### src/rtl/id_ex_hazard_reg.sv
// ID/EX pipeline register with valid bit, hold, flush, load-use bubble insertion
// and saturating bubble/flush event counters.
module id_ex_hazard_reg #(
    parameter int DATA_W  = 32,
    parameter int REG_W   = 5,
    parameter int ALUOP_W = 3,
    parameter int CNT_W   = 16
) (
    input  logic               clk,
    input  logic               rstN,
    input  logic [DATA_W-1:0]  pcAdded,
    input  logic [DATA_W-1:0]  read1,
    input  logic [DATA_W-1:0]  read2,
    input  logic [DATA_W-1:0]  imm,
    input  logic [REG_W-1:0]   rs,
    input  logic [REG_W-1:0]   rt,
    input  logic [REG_W-1:0]   rd,
    input  logic               idValid,
    input  logic               regDst,
    input  logic               aluSrc,
    input  logic               branch,
    input  logic               memWrite,
    input  logic               memRead,
    input  logic               regWrite,
    input  logic               memToReg,
    input  logic [ALUOP_W-1:0] aluOp,
    input  logic               hold,
    input  logic               flush,
    output logic [DATA_W-1:0]  outPcAdded,
    output logic [DATA_W-1:0]  outRead1,
    output logic [DATA_W-1:0]  outRead2,
    output logic [DATA_W-1:0]  outImm,
    output logic [REG_W-1:0]   outRs,
    output logic [REG_W-1:0]   outRt,
    output logic [REG_W-1:0]   outRd,
    output logic               outRegDst,
    output logic               outAluSrc,
    output logic               outBranch,
    output logic               outMemWrite,
    output logic               outMemRead,
    output logic               outRegWrite,
    output logic               outMemToReg,
    output logic [ALUOP_W-1:0] outAluOp,
    output logic               outValid,
    output logic               stallOut,
    output logic [CNT_W-1:0]   bubbleCount,
    output logic [CNT_W-1:0]   flushCount
);

    logic [DATA_W-1:0]  r_pc_added;
    logic [DATA_W-1:0]  r_read1;
    logic [DATA_W-1:0]  r_read2;
    logic [DATA_W-1:0]  r_imm;
    logic [REG_W-1:0]   r_rs;
    logic [REG_W-1:0]   r_rt;
    logic [REG_W-1:0]   r_rd;
    logic               r_reg_dst;
    logic               r_alu_src;
    logic               r_branch;
    logic               r_mem_write;
    logic               r_mem_read;
    logic               r_reg_write;
    logic               r_mem_to_reg;
    logic [ALUOP_W-1:0] r_alu_op;
    logic               r_valid;
    logic [CNT_W-1:0]   r_bubble_cnt;
    logic [CNT_W-1:0]   r_flush_cnt;

    logic               w_rt_hit;
    logic               w_load_use;
    logic               w_bubble;
    logic               w_ctl_en;

    // A load targeting $0 never creates a real dependency.
    assign w_rt_hit   = (r_rt == rs) || (r_rt == rt);
    assign w_load_use = r_valid && r_mem_read && (r_rt != '0) && idValid && w_rt_hit;
    assign w_bubble   = w_load_use && !flush && !hold;
    assign stallOut   = w_bubble;
    assign w_ctl_en   = idValid;

    always_ff @(posedge clk or negedge rstN) begin
        if (!rstN) begin
            r_pc_added   <= '0;
            r_read1      <= '0;
            r_read2      <= '0;
            r_imm        <= '0;
            r_rs         <= '0;
            r_rt         <= '0;
            r_rd         <= '0;
            r_reg_dst    <= 1'b0;
            r_alu_src    <= 1'b0;
            r_branch     <= 1'b0;
            r_mem_write  <= 1'b0;
            r_mem_read   <= 1'b0;
            r_reg_write  <= 1'b0;
            r_mem_to_reg <= 1'b0;
            r_alu_op     <= '0;
            r_valid      <= 1'b0;
        end else if (flush || (!hold && w_load_use)) begin
            // Flush and bubble both present a fully zeroed, invalid slot to EX.
            r_pc_added   <= '0;
            r_read1      <= '0;
            r_read2      <= '0;
            r_imm        <= '0;
            r_rs         <= '0;
            r_rt         <= '0;
            r_rd         <= '0;
            r_reg_dst    <= 1'b0;
            r_alu_src    <= 1'b0;
            r_branch     <= 1'b0;
            r_mem_write  <= 1'b0;
            r_mem_read   <= 1'b0;
            r_reg_write  <= 1'b0;
            r_mem_to_reg <= 1'b0;
            r_alu_op     <= '0;
            r_valid      <= 1'b0;
        end else if (!hold) begin
            r_pc_added   <= pcAdded;
            r_read1      <= read1;
            r_read2      <= read2;
            r_imm        <= imm;
            r_rs         <= rs;
            r_rt         <= rt;
            r_rd         <= rd;
            r_reg_dst    <= regDst   && w_ctl_en;
            r_alu_src    <= aluSrc   && w_ctl_en;
            r_branch     <= branch   && w_ctl_en;
            r_mem_write  <= memWrite && w_ctl_en;
            r_mem_read   <= memRead  && w_ctl_en;
            r_reg_write  <= regWrite && w_ctl_en;
            r_mem_to_reg <= memToReg && w_ctl_en;
            r_alu_op     <= w_ctl_en ? aluOp : '0;
            r_valid      <= idValid;
        end
    end

    always_ff @(posedge clk or negedge rstN) begin
        if (!rstN) begin
            r_bubble_cnt <= '0;
            r_flush_cnt  <= '0;
        end else if (flush) begin
            if (!(&r_flush_cnt)) begin
                r_flush_cnt <= r_flush_cnt + CNT_W'(1);
            end
        end else if (w_bubble) begin
            if (!(&r_bubble_cnt)) begin
                r_bubble_cnt <= r_bubble_cnt + CNT_W'(1);
            end
        end
    end

    assign outPcAdded  = r_pc_added;
    assign outRead1    = r_read1;
    assign outRead2    = r_read2;
    assign outImm      = r_imm;
    assign outRs       = r_rs;
    assign outRt       = r_rt;
    assign outRd       = r_rd;
    assign outRegDst   = r_reg_dst;
    assign outAluSrc   = r_alu_src;
    assign outBranch   = r_branch;
    assign outMemWrite = r_mem_write;
    assign outMemRead  = r_mem_read;
    assign outRegWrite = r_reg_write;
    assign outMemToReg = r_mem_to_reg;
    assign outAluOp    = r_alu_op;
    assign outValid    = r_valid;
    assign bubbleCount = r_bubble_cnt;
    assign flushCount  = r_flush_cnt;

endmodule
### config.mk
export PLATFORM = ihp-sg13g2
export DESIGN_NAME = id_ex_hazard_reg
export DESIGN_NICKNAME = d
export VERILOG_FILES = /design/src/rtl/id_ex_hazard_reg.sv
export SDC_FILE = /design/constraint.sdc
export NUM_CORES = 1
export LEC_CHECK = 0
export ABC_AREA = 0
export BUFFER_PORTS_ARGS = -buffer_cell sg13g2_buf_1
export CORE_ASPECT_RATIO = 1.75
export CORE_MARGIN = 20
export CORE_UTILIZATION = 40
export CTS_CLUSTER_DIAMETER = 50
export DETAILED_ROUTE_END_ITERATION = 6
export PLACE_DENSITY = 0.65
export SLEW_MARGIN = 20
export SYNTH_ARGS = -nofsm -noshare
export SYNTH_HDL_FRONTEND = slang
export SYNTH_SLANG_ARGS = --single-unit
export TNS_END_PERCENT = 5
### constraint.sdc
create_clock -name clk -period 1.35 [get_ports clk]
set_clock_uncertainty 0.05 [all_clocks]
set_input_delay 0.2025 -clock clk [delete_from_list [all_inputs] [get_ports clk]]
set_output_delay 0.2025 -clock clk [all_outputs]
set_load 0.02 [all_outputs]
Yosys cells after proc, flatten, opt, wreduce, memory -nomap -nowiden
Index checks and enable logic that the tools add are counted.
{ "word_totals": {"register_bits": 186, "inputBits": 158} }
{ "op_classes": {"addsub": 2, "n_eq_ne": 3, "n_mux": 33, "bitwise_logic": 3, "n_reduce_logical": 23} }
{ "ops": {"columns": ["operator", "n"], "rows": [
  ["$mux 32", 8],
  ["$add 16x1->16 const B", 2],
  ["$reduce_and 16->1", 2],
  ["$mux 5", 6],
  ["$mux 1", 16],
  ["$logic_and 1x1->1", 14],
  ["$eq 5x5->1", 2],
  ["$mux 3", 3],
  ["$reduce_bool 5->1", 1],
  ["$not 1->1", 3],
  ["$reduce_and 3->1", 1],
  ["$logic_not 1->1", 2],
  ["$logic_or 1x1->1", 2],
  ["$ne 2x1->1 const B", 1],
  ["$reduce_and 2->1", 1]
]} }

Depth between registers and ports, before layout
Gate-level depths: netlist (run 1).
{ "logic_depth": {"depth_word": 7, "ltp_mapped": 8} }

Least setup slack after synthesis (run 1)
OpenSTA, ideal clock, no wires.
{ "synth_path": {"kind": "reg2out", "start": "reg r_rt[4] (netlist: outRt[4])", "end": "out stallOut", "t_arrival_ns": 1.113, "required_ns": 1.097, "path_slack_ns": -0.016, "path_stages_with_launch": 8, "path_buffers": 3, "path_cell_list": "dfrbpq_1 xor2_1 nor3_1 a22oi_1 buf_4 buf_2 buf_2 nor3_1"} }
{ "synth_via": {"elab_chain_len": 6, "word_cells_on_any_way": 9, "classes_between": "2 x eq/ne; 7 x reduce/logical"} }
{ "synth_lines": {"columns": ["item", "line", "source"], "rows": [
  ["from (decl)", "55", "logic [REG_W-1:0] r_rt;"],
  ["from (signal assigned)", "123", "r_rt <= rt;"],
  ["$reduce_bool 5->1", "76", "assign w_load_use = r_valid && r_mem_read && (r_rt != '0) && idValid && w_rt_hit;"],
  ["$logic_and 1x1->1 (2 in series)", "76", null],
  ["$logic_and 1x1->1 (*)", "76", null],
  ["$logic_and 1x1->1 (*) (2 in series)", "77", "assign w_bubble = w_load_use && !flush && !hold;"],
  ["to (decl)", "45", "output logic stallOut,"]
]} }
Mark *: on every way between the ends. The rest lies on a longest branch, timed or not.

Worst setup path in the final report (run 1)
Same ends and word-level chain as after synthesis.

==> impl_results.md, run 1 <==
- Crit end category: output port
- Family with the most delay on the worst path: buffers and inverters
- Worst path required time: 1.10 ns
- First-pass GRT wire length: a little under 70000 um
- P_leak: roughly 1200 nW
- Worst skew pair latency: about 0.38 ns
- Pre-CTS setup slack: -0.213 ns
- Data arrival, critical path: 1.34 ns
- Synth warn: 1
- Row Count: 70
- Post-Route WL: around 46000 um
- Share of layout cells above drive strength 1: between 10 and 15%
- Mapped Nets: roughly 1200
- Status: finished with violations
- Initial drt markers: around 500
- Antenna-violating nets left: 0
- Metal2 Use GR: 25.9%
- Hold slack: 0.0255 ns
- Clock Sink Count: 186
- Clock Pin Slew Worst Setup and Hold Paths: about 0.030 ns
- DP HPWL: 36100 um
- Power per cell area: around 600 nW/um^2
- Worst Path Buf+Inv: 3
- Vias: 9340
- PnR worst setup slack: -0.241 ns
- Final non-filler cell total: around 1600
- Netlist cell types: 26
- Peak VDD IR: approximately 10 mV
- Hold Path Stages: 4
- Seq/Total Area, Yosys: 54.8%
- Nets: ~1800
- Min-Delay Endpoint: outRead2[12]$_DFFE_PN0P_
- Placed insts: 1501
- CTS tree: done
- Antenna Cells: 0
- Cell breakdown of the critical path: xor2_1, nor3_2, a22oi_1, buf_2, buf_8, nor3_2, buf_2
- Reg2reg end: outRead1[6]$_DFFE_PN0P_
- Die Wd: 194 um
- Crit-path slowest cell: dfrbpq_2
- Vias per inst: ~5.7
- R2r worst-path depth: 11
- Area grow syn2layout: 44.4%
- Final period util: 118%
- Startpoint types: register
- Synthesized instance count: slightly above 1000
- Metal3 GRT Util: around 15%
- Final Wtd Congestion: about 0.57
- Largest net degree at the start of global routing: 17
- Period minus WS final: 1.59 ns
- Initial core utilization: 40.9%
- Final count of hold timing violations: 0
- CP Launch Point: outRt[4]$_DFFE_PN0P_
- Root Driver: buf_8
- Initial antenna violation count: 0
- Detailed-router iteration count before antenna repair: 4
- Routed WL per cell: roughly 28 um
- Maxcap violations: 0
- DRC viols: 0
- GR Util Metal4: less than 1%
- Total Power: approximately 0.015 W
- Final setup TNS: -1.64 ns
- Synthesized area: 16600 sq um
- Worst R2R Setup Slack: -0.12 ns
- Cts bufs inserted: just under 50
- Vias in the first global route: about 9700
- Clock tree buffer depth: 3
- Hold WC Path Type: input pin to register
- Syn avg cell area: roughly 16 sq um
- Htree depth: 5
- Fmax: roughly 0.63 GHz
- GRT overflow: 0
- Setup violators final: between 40 and 50
- Yosys reg bits: 186
- RSZ-0062 raised after global routing: yes
- Most common cell after layout, fill and taps aside: buf_1
- Commonest non-fill, non-tap cells in the layout: 482 x buf_1, 181 x dfrbpq_1, 167 x nand2_1
- Die Height: between 300 and 400 um
- Violated checks: max-fanout violations, negative setup slack
- Kind of critical path: register to output port
- Stages on worst setup path: 7
- Gr busiest metal: Metal2
- Max-fanout violation count: 1
- # Taps: 0
- Fill cells: about 2200
- Worst slew pin tran: 0.356 ns
- Core Area: 40600 sq um
- Max_slew headroom: between 80% and 90%
- Hold Crit Start: read2[12]
- Final Max Tran Viols: 0
- Reg2reg start: outRt[4]$_DFFE_PN0P_
- IO Port Bufs: 344
- Die footprint: around 60000 sq um
- GRT Resource Usage Total: 10.1%
- # IOs: 345
- Worst path max stage delay: between 0.2 and 0.25 ns
- Max Fanout on Critical Path: 8
metrics by stage:
step	instance area (sq um)	utilization (%)
after floorplan	16600	-
after global placement	20800	51.2
after detailed placement	20800	51.2
after CTS	23700	58.4
after global routing	24000	59.0
final	24000	59.0
worst register-to-register path: cells and delay by family (launching register included):
family	cells	stage delay, ns
XOR/XNOR	1	0.13
AND/OR/NAND/NOR	1	0.11
flip-flops	1	0.21
buffers and inverters	6	0.51
AO/OA/AOI/OAI	3	0.33
registers in the layout, indices dropped and copies added (netlist names):
register,flops
outBranch,1
outRead1,32
outRead2,32
outPcAdded,32
flushCount,16
outRegWrite,1
outRd,5
outAluSrc,1
outAluOp,3
outImm,32
outRt,5
outMemRead,1
outMemWrite,1
bubbleCount,16
outMemToReg,1
outRegDst,1
outRs,5
outValid,1
cell usage after synthesis:
library cell | count | area share, %
xor2_1 | 24 | 2.1
inv_1 | 7 | 0.23
and3_1 | 3 | 0.23
and2_1 | 14 | 0.76
or2_1 | 1 | 0.055
nor2_1 | 7 | 0.31
mux2_1 | 3 | 0.33
buf_4 | 4 | 0.35
xnor2_1 | 6 | 0.52
o21ai_1 | 156 | 8.5
nand3_1 | 9 | 0.49
nor4_1 | 14 | 0.92
nor2b_1 | 144 | 7.9
a22oi_1 | 1 | 0.065
buf_2 | 25 | 1.4
dfrbpq_1 | 186 | 55
nand4_1 | 9 | 0.59
buf_1 | 63 | 2.8
nor3_1 | 8 | 0.44
a21o_1 | 1 | 0.076
nor4_2 | 3 | 0.39
and4_1 | 6 | 0.52
nor2b_2 | 1 | 0.076
nand2_1 | 167 | 7.3
nand2b_1 | 3 | 0.16
a21oi_1 | 160 | 8.7
power breakdown:
part / internal [W] / total, W / switching, W
Sequential: 0.00785 / 0.00798 / 0.000125
Clock: 0.00353 / 0.00523 / 0.00170
Combinational: 0.000720 / 0.00163 / 0.000906
Total: 0.0121 / 0.0148 / 0.00273
routing by layer:
layer	share of wire (%)	vias to the layer above	wire length [um]
Metal2	54	4314	24900
Metal5	0	-	0
Metal1	-	4841	-
Metal3	43	185	19700
Metal4	3.5	0	1620
kinds of logic (layout without fill, tap and decap cells):
| group | after synthesis | after routing | share of synthesized area, % |
|---|---|---|---|
| XOR/XNOR | 30 | 30 | 2.62 |
| flip-flops | 186 | 186 | 54.8 |
| buffers and inverters | 99 | 713 | 4.70 |
| multiplexers | 3 | 3 | 0.328 |
| AND/OR/NAND/NOR | 389 | 389 | 20.1 |
| AO/OA/AOI/OAI | 318 | 318 | 17.4 |
area by class of cell:
class	instances	area, sq um	share of cell area [%]
Clock buffer	49	1500	6.27
Inverter	7	38.1	0.159
Timing Repair Buffer	651	6400	26.7
Sequential cell	186	9120	38.0
Clock inverter	6	32.7	0.136
Multi-Input combinational cell	740	6890	28.7
worst max path at each step:
stage          slack [ns]                        to
2_1_floorplan        0.07                  stallOut
3_3_place_gp        -0.17  outRead2[16]$_DFFE_PN0P_
3_5_place_dp        -0.21  outRead1[31]$_DFFE_PN0P_
4_1_cts             -0.25                  stallOut
5_1_grt             -0.35                  stallOut
6_report            -0.24                  stallOut
repair_timing:
| action | 4_1_cts | 5_1_grt |
|---|---|---|
| resized for setup | 42 | 25 |
| hold buffers | 59 | 6 |
| endpoints found under the setup margin | 141 | 171 |
| setup buffers | 24 | 4 |
| endpoints found under the hold margin | 59 | 6 |
| pin swaps | 28 | 14 |
(Power assumes the default switching activity.)
==> inputs of run 2 (changes only) <==
--- a/config.mk
+++ b/config.mk
@@ -7,9 +7,11 @@
 export LEC_CHECK = 0
 export ABC_AREA = 0
 export BUFFER_PORTS_ARGS = -buffer_cell sg13g2_buf_1
+export CAP_MARGIN = 40
 export CORE_ASPECT_RATIO = 1.75
 export CORE_MARGIN = 20
 export CORE_UTILIZATION = 40
+export CTS_BUF_LIST = sg13g2_buf_8
 export CTS_CLUSTER_DIAMETER = 50
 export DETAILED_ROUTE_END_ITERATION = 6
 export PLACE_DENSITY = 0.65
==> run 2 against run 1 <==
Net effect:
- the run still ends with max-fanout violations, negative setup slack unresolved
- fmax up 5.3%
- non-clock buffer count down 60
- core utilization down 3.4 points
- sequential power about the same
- setup slack better by 0.080 ns
- critical path type is now register to register
- critical endpoint is now bubbleCount[4]$_DFFE_PN0P_
- highest routed layer unchanged
==> impl_results.md, run 2 (synthesis results as in run 1) <==
- Crit end category: register (was output port)
- Violated checks: max-fanout violations, negative setup slack (unchanged)
- Die footprint: 60100 sq um (unchanged)
- Worst path required time: 1.49 ns (was 1.10 ns)
- Final count of hold timing violations: 0 (unchanged)
- Family with the most delay on the worst path: buffers and inverters (unchanged)
- Worst skew pair latency: 0.31 ns (was 0.38 ns)
- Die Wd: 194 um (unchanged)
- GRT overflow: 0 (unchanged)
- Flop pwr share: 58.3% (was 53.8%)
- Htree depth: 5 (unchanged)
- Period minus WS final: 1.51 ns (was 1.59 ns)
- Register area: 9120 sq um (unchanged)
- # IOs: 345 (unchanged)
- GRT Resource Usage Total: 9.71% (was 10.1%)
- P_leak: 1260 nW (was 1210 nW)
- Crit-path slowest cell: dfrbpq_2 (unchanged)
- Worst slew pin tran: 0.314 ns (was 0.356 ns)
- Nets: 1733 (was 1793)
- Clock tree buffer depth: 3 (unchanged)
- Detailed-router iteration count before antenna repair: 4 (unchanged)
- Hold WC Path Type: input pin to register (unchanged)
- Vias: 9040 (was 9340)
- Antenna-violating nets left: 0 (unchanged)
- First-pass GRT wire length: 65800 um (was 68300 um)
- Metal3 wire length: 19500 um (was 19700 um)
- Fmax: 0.662 GHz (was 0.629 GHz)
- Startpoint types: register (unchanged)
- Cell-internal power: 0.0111 W (was 0.0121 W)
- Initial antenna violation count: 0 (unchanged)
- Fill cells: 2310 (was 2168)
- Die Height: 310 um (unchanged)
- RSZ-0062 raised after global routing: yes (unchanged)
- Largest net degree at the start of global routing: 17 (unchanged)
- Cts hold-fix bufs: 0 (was 59)
- Most common cell after layout, fill and taps aside: buf_1 (unchanged)
- Worst path most repeated cell: buf_1
- Gate power share: 10.9% (was 11.0%)
- Setup violators final: 18 (was 48)
- Status: finished with violations (unchanged)
- Initial core utilization: 40.9% (unchanged)
- Vias in the first global route: 9376 (was 9667)
- Peak VDD IR: 8.77 mV (was 10.0 mV)
- Data arrival, critical path: 1.65 ns (was 1.34 ns)
- Worst Path Buf+Inv: 9 (was 3)
- Maxcap violations: 0 (unchanged)
- DP HPWL: 36100 um (unchanged)
- Cts bufs inserted: 49 (unchanged)
- Power per cell area: 606 nW/um^2 (was 619 nW/um^2)
- Switching Fraction: 18.6% (was 18.4%)
- # Taps: 0 (unchanged)
- Antenna Cells: 0 (unchanged)
- PnR worst setup slack: -0.161 ns (was -0.241 ns)
- Initial drt markers: 449 (was 495)
- Sw power: 0.00255 W (was 0.00273 W)
- Kind of critical path: register to register (was register to output port)
- Multi-input combinational cell area: 6890 sq um (about the same)
- Wl on Metal2: 23300 um (was 24900 um)
- Root Driver: buf_8 (unchanged)
- Final Wtd Congestion: 0.570 (unchanged)
- IO Port Bufs: 344 (unchanged)
- Proportion of power drawn by the clock network: 30.8% (was 35.3%)
- Core Area: 40600 sq um (unchanged)
- Final Max Tran Viols: 0 (unchanged)
- DRC viols: 0 (unchanged)
- Clock Pin Slew Worst Setup and Hold Paths: 0.03 ns (about the same)
- Final instance area: 22600 sq um (was 24000 sq um)
- Final period util: 112% (was 118%)
- Max-fanout violation count: 1 (unchanged)
- Vias per inst: 5.73 (was 5.70)
- Share of layout cells above drive strength 1: 11.4% (was 11.0%)
- Area grow syn2layout: 36.0% (was 44.4%)
- Commonest non-fill, non-tap cells in the layout: 487 x buf_1, 181 x dfrbpq_1, 167 x nand2_1 (was 482 x buf_1, 181 x dfrbpq_1, 167 x nand2_1)
- Metal4 wire length: 1590 um (was 1620 um)
- Worst path max stage delay: 0.21 ns (about the same)
- Max_slew headroom: 87.5% (was 85.8%)
- Routed WL per cell: 28.1 um (was 28.2 um)
- Max Fanout on Critical Path: 7 (was 8)
- Pre-CTS setup slack: -0.213 ns (unchanged)
- Dpl cell area: 20800 sq um (unchanged)
- Cell breakdown of the critical path: buf_8, nand2b_2, buf_1, buf_1, buf_1, buf_1, buf_1, buf_1, nand4_1, buf_4, buf_1, nor4_1, xor2_1 (was xor2_1, nor3_2, a22oi_1, buf_2, buf_8, nor3_2, buf_2)
- Row Count: 70 (unchanged)
- Clock Sink Count: 186 (unchanged)
- Post-Route WL: 44400 um (was 46200 um)
- CTS tree: done (unchanged)
run 2: cell types whose count changed in the layout (fill, tap and decap cells not counted), sizes merged:
cell and change:
dlygate4sd3 -65, buf +5
run 2: path summary, 6_finish.rpt:
kind	slack (ns)	end	cells past startpoint	startpoint
setup / recovery	-0.16	bubbleCount[4]$_DFFE_PN0P_	13	outRt[1]$_DFFE_PN0P_
hold / removal	0.08	outRead1[11]$_DFFE_PN0P_	4	read1[11]
setup reg to reg	-0.16	bubbleCount[4]$_DFFE_PN0P_	13	outRt[1]$_DFFE_PN0P_
hold reg to reg	0.25	outRead1[18]$_DFFE_PN0P_	2	outRead1[18]$_DFFE_PN0P_
max in group asynchronous	0.61	outRd[2]$_DFFE_PN0P_	3	rstN
min in group asynchronous	0.22	outRead2[2]$_DFFE_PN0P_	1	rstN
run 2: what timing repair did:
action,CTS,global route
endpoints found under the setup margin,144,168
setup buffers,23,4
resized for setup,36,30
pin swaps,15,32
run 2: power by group through the flow:
stage          Clock, W  Combinational (W)  Sequential, W
3_3_place_gp          0            0.00143        0.00803
4_1_cts         0.00428            0.00149        0.00798
3_5_place_dp          0            0.00145        0.00804
2_1_floorplan         0           0.000513        0.00822
6_report        0.00422            0.00150        0.00798
5_1_grt         0.00449            0.00164        0.00800
run 2: cell type report:
type	count	share of cell area, %
clock inverter	6	0.145
timing repair buffer	591	23.7
multi-input combinational	740	30.5
clock buffer	49	5.12
sequential	186	40.4
inverter	7	0.169
run 2: routing by layer:
| layer | GRT usage, % | share of wire [%] | vias to the layer above |
|---|---|---|---|
| Metal5 | 0 | 0 | - |
| Metal4 | 0.367 | 3.6 | 0 |
| Metal3 | 14.9 | 44 | 167 |
| Metal2 | 24.5 | 53 | 4157 |
| Metal1 | - | - | 4716 |
run 2: worst register-to-register path, delay by kind of cell, from the launching register on:
family | cells | stage delay (ns)
buf+inv | 9 | 0.66
simple gates | 3 | 0.33
flops | 1 | 0.21
xor+xnor | 1 | 0.15
run 2: through the flow:
stage / setup TNS, ns / hold WS [ns] / instances / utilization [%] / power [W]
after floorplan: 0 / 0.250 / 1025 / - / 0.00874
after global routing: -6.00 / 0.0359 / 1579 / 55.6 / 0.0141
after CTS: -5.83 / 0.0386 / 1575 / 55.1 / 0.0137
after global placement: -12.81 / 0.237 / 1499 / 51.2 / 0.00947
final: -1.16 / 0.0780 / 1579 / 55.6 / 0.0137
after detailed placement: -17.31 / 0.243 / 1501 / 51.2 / 0.00949
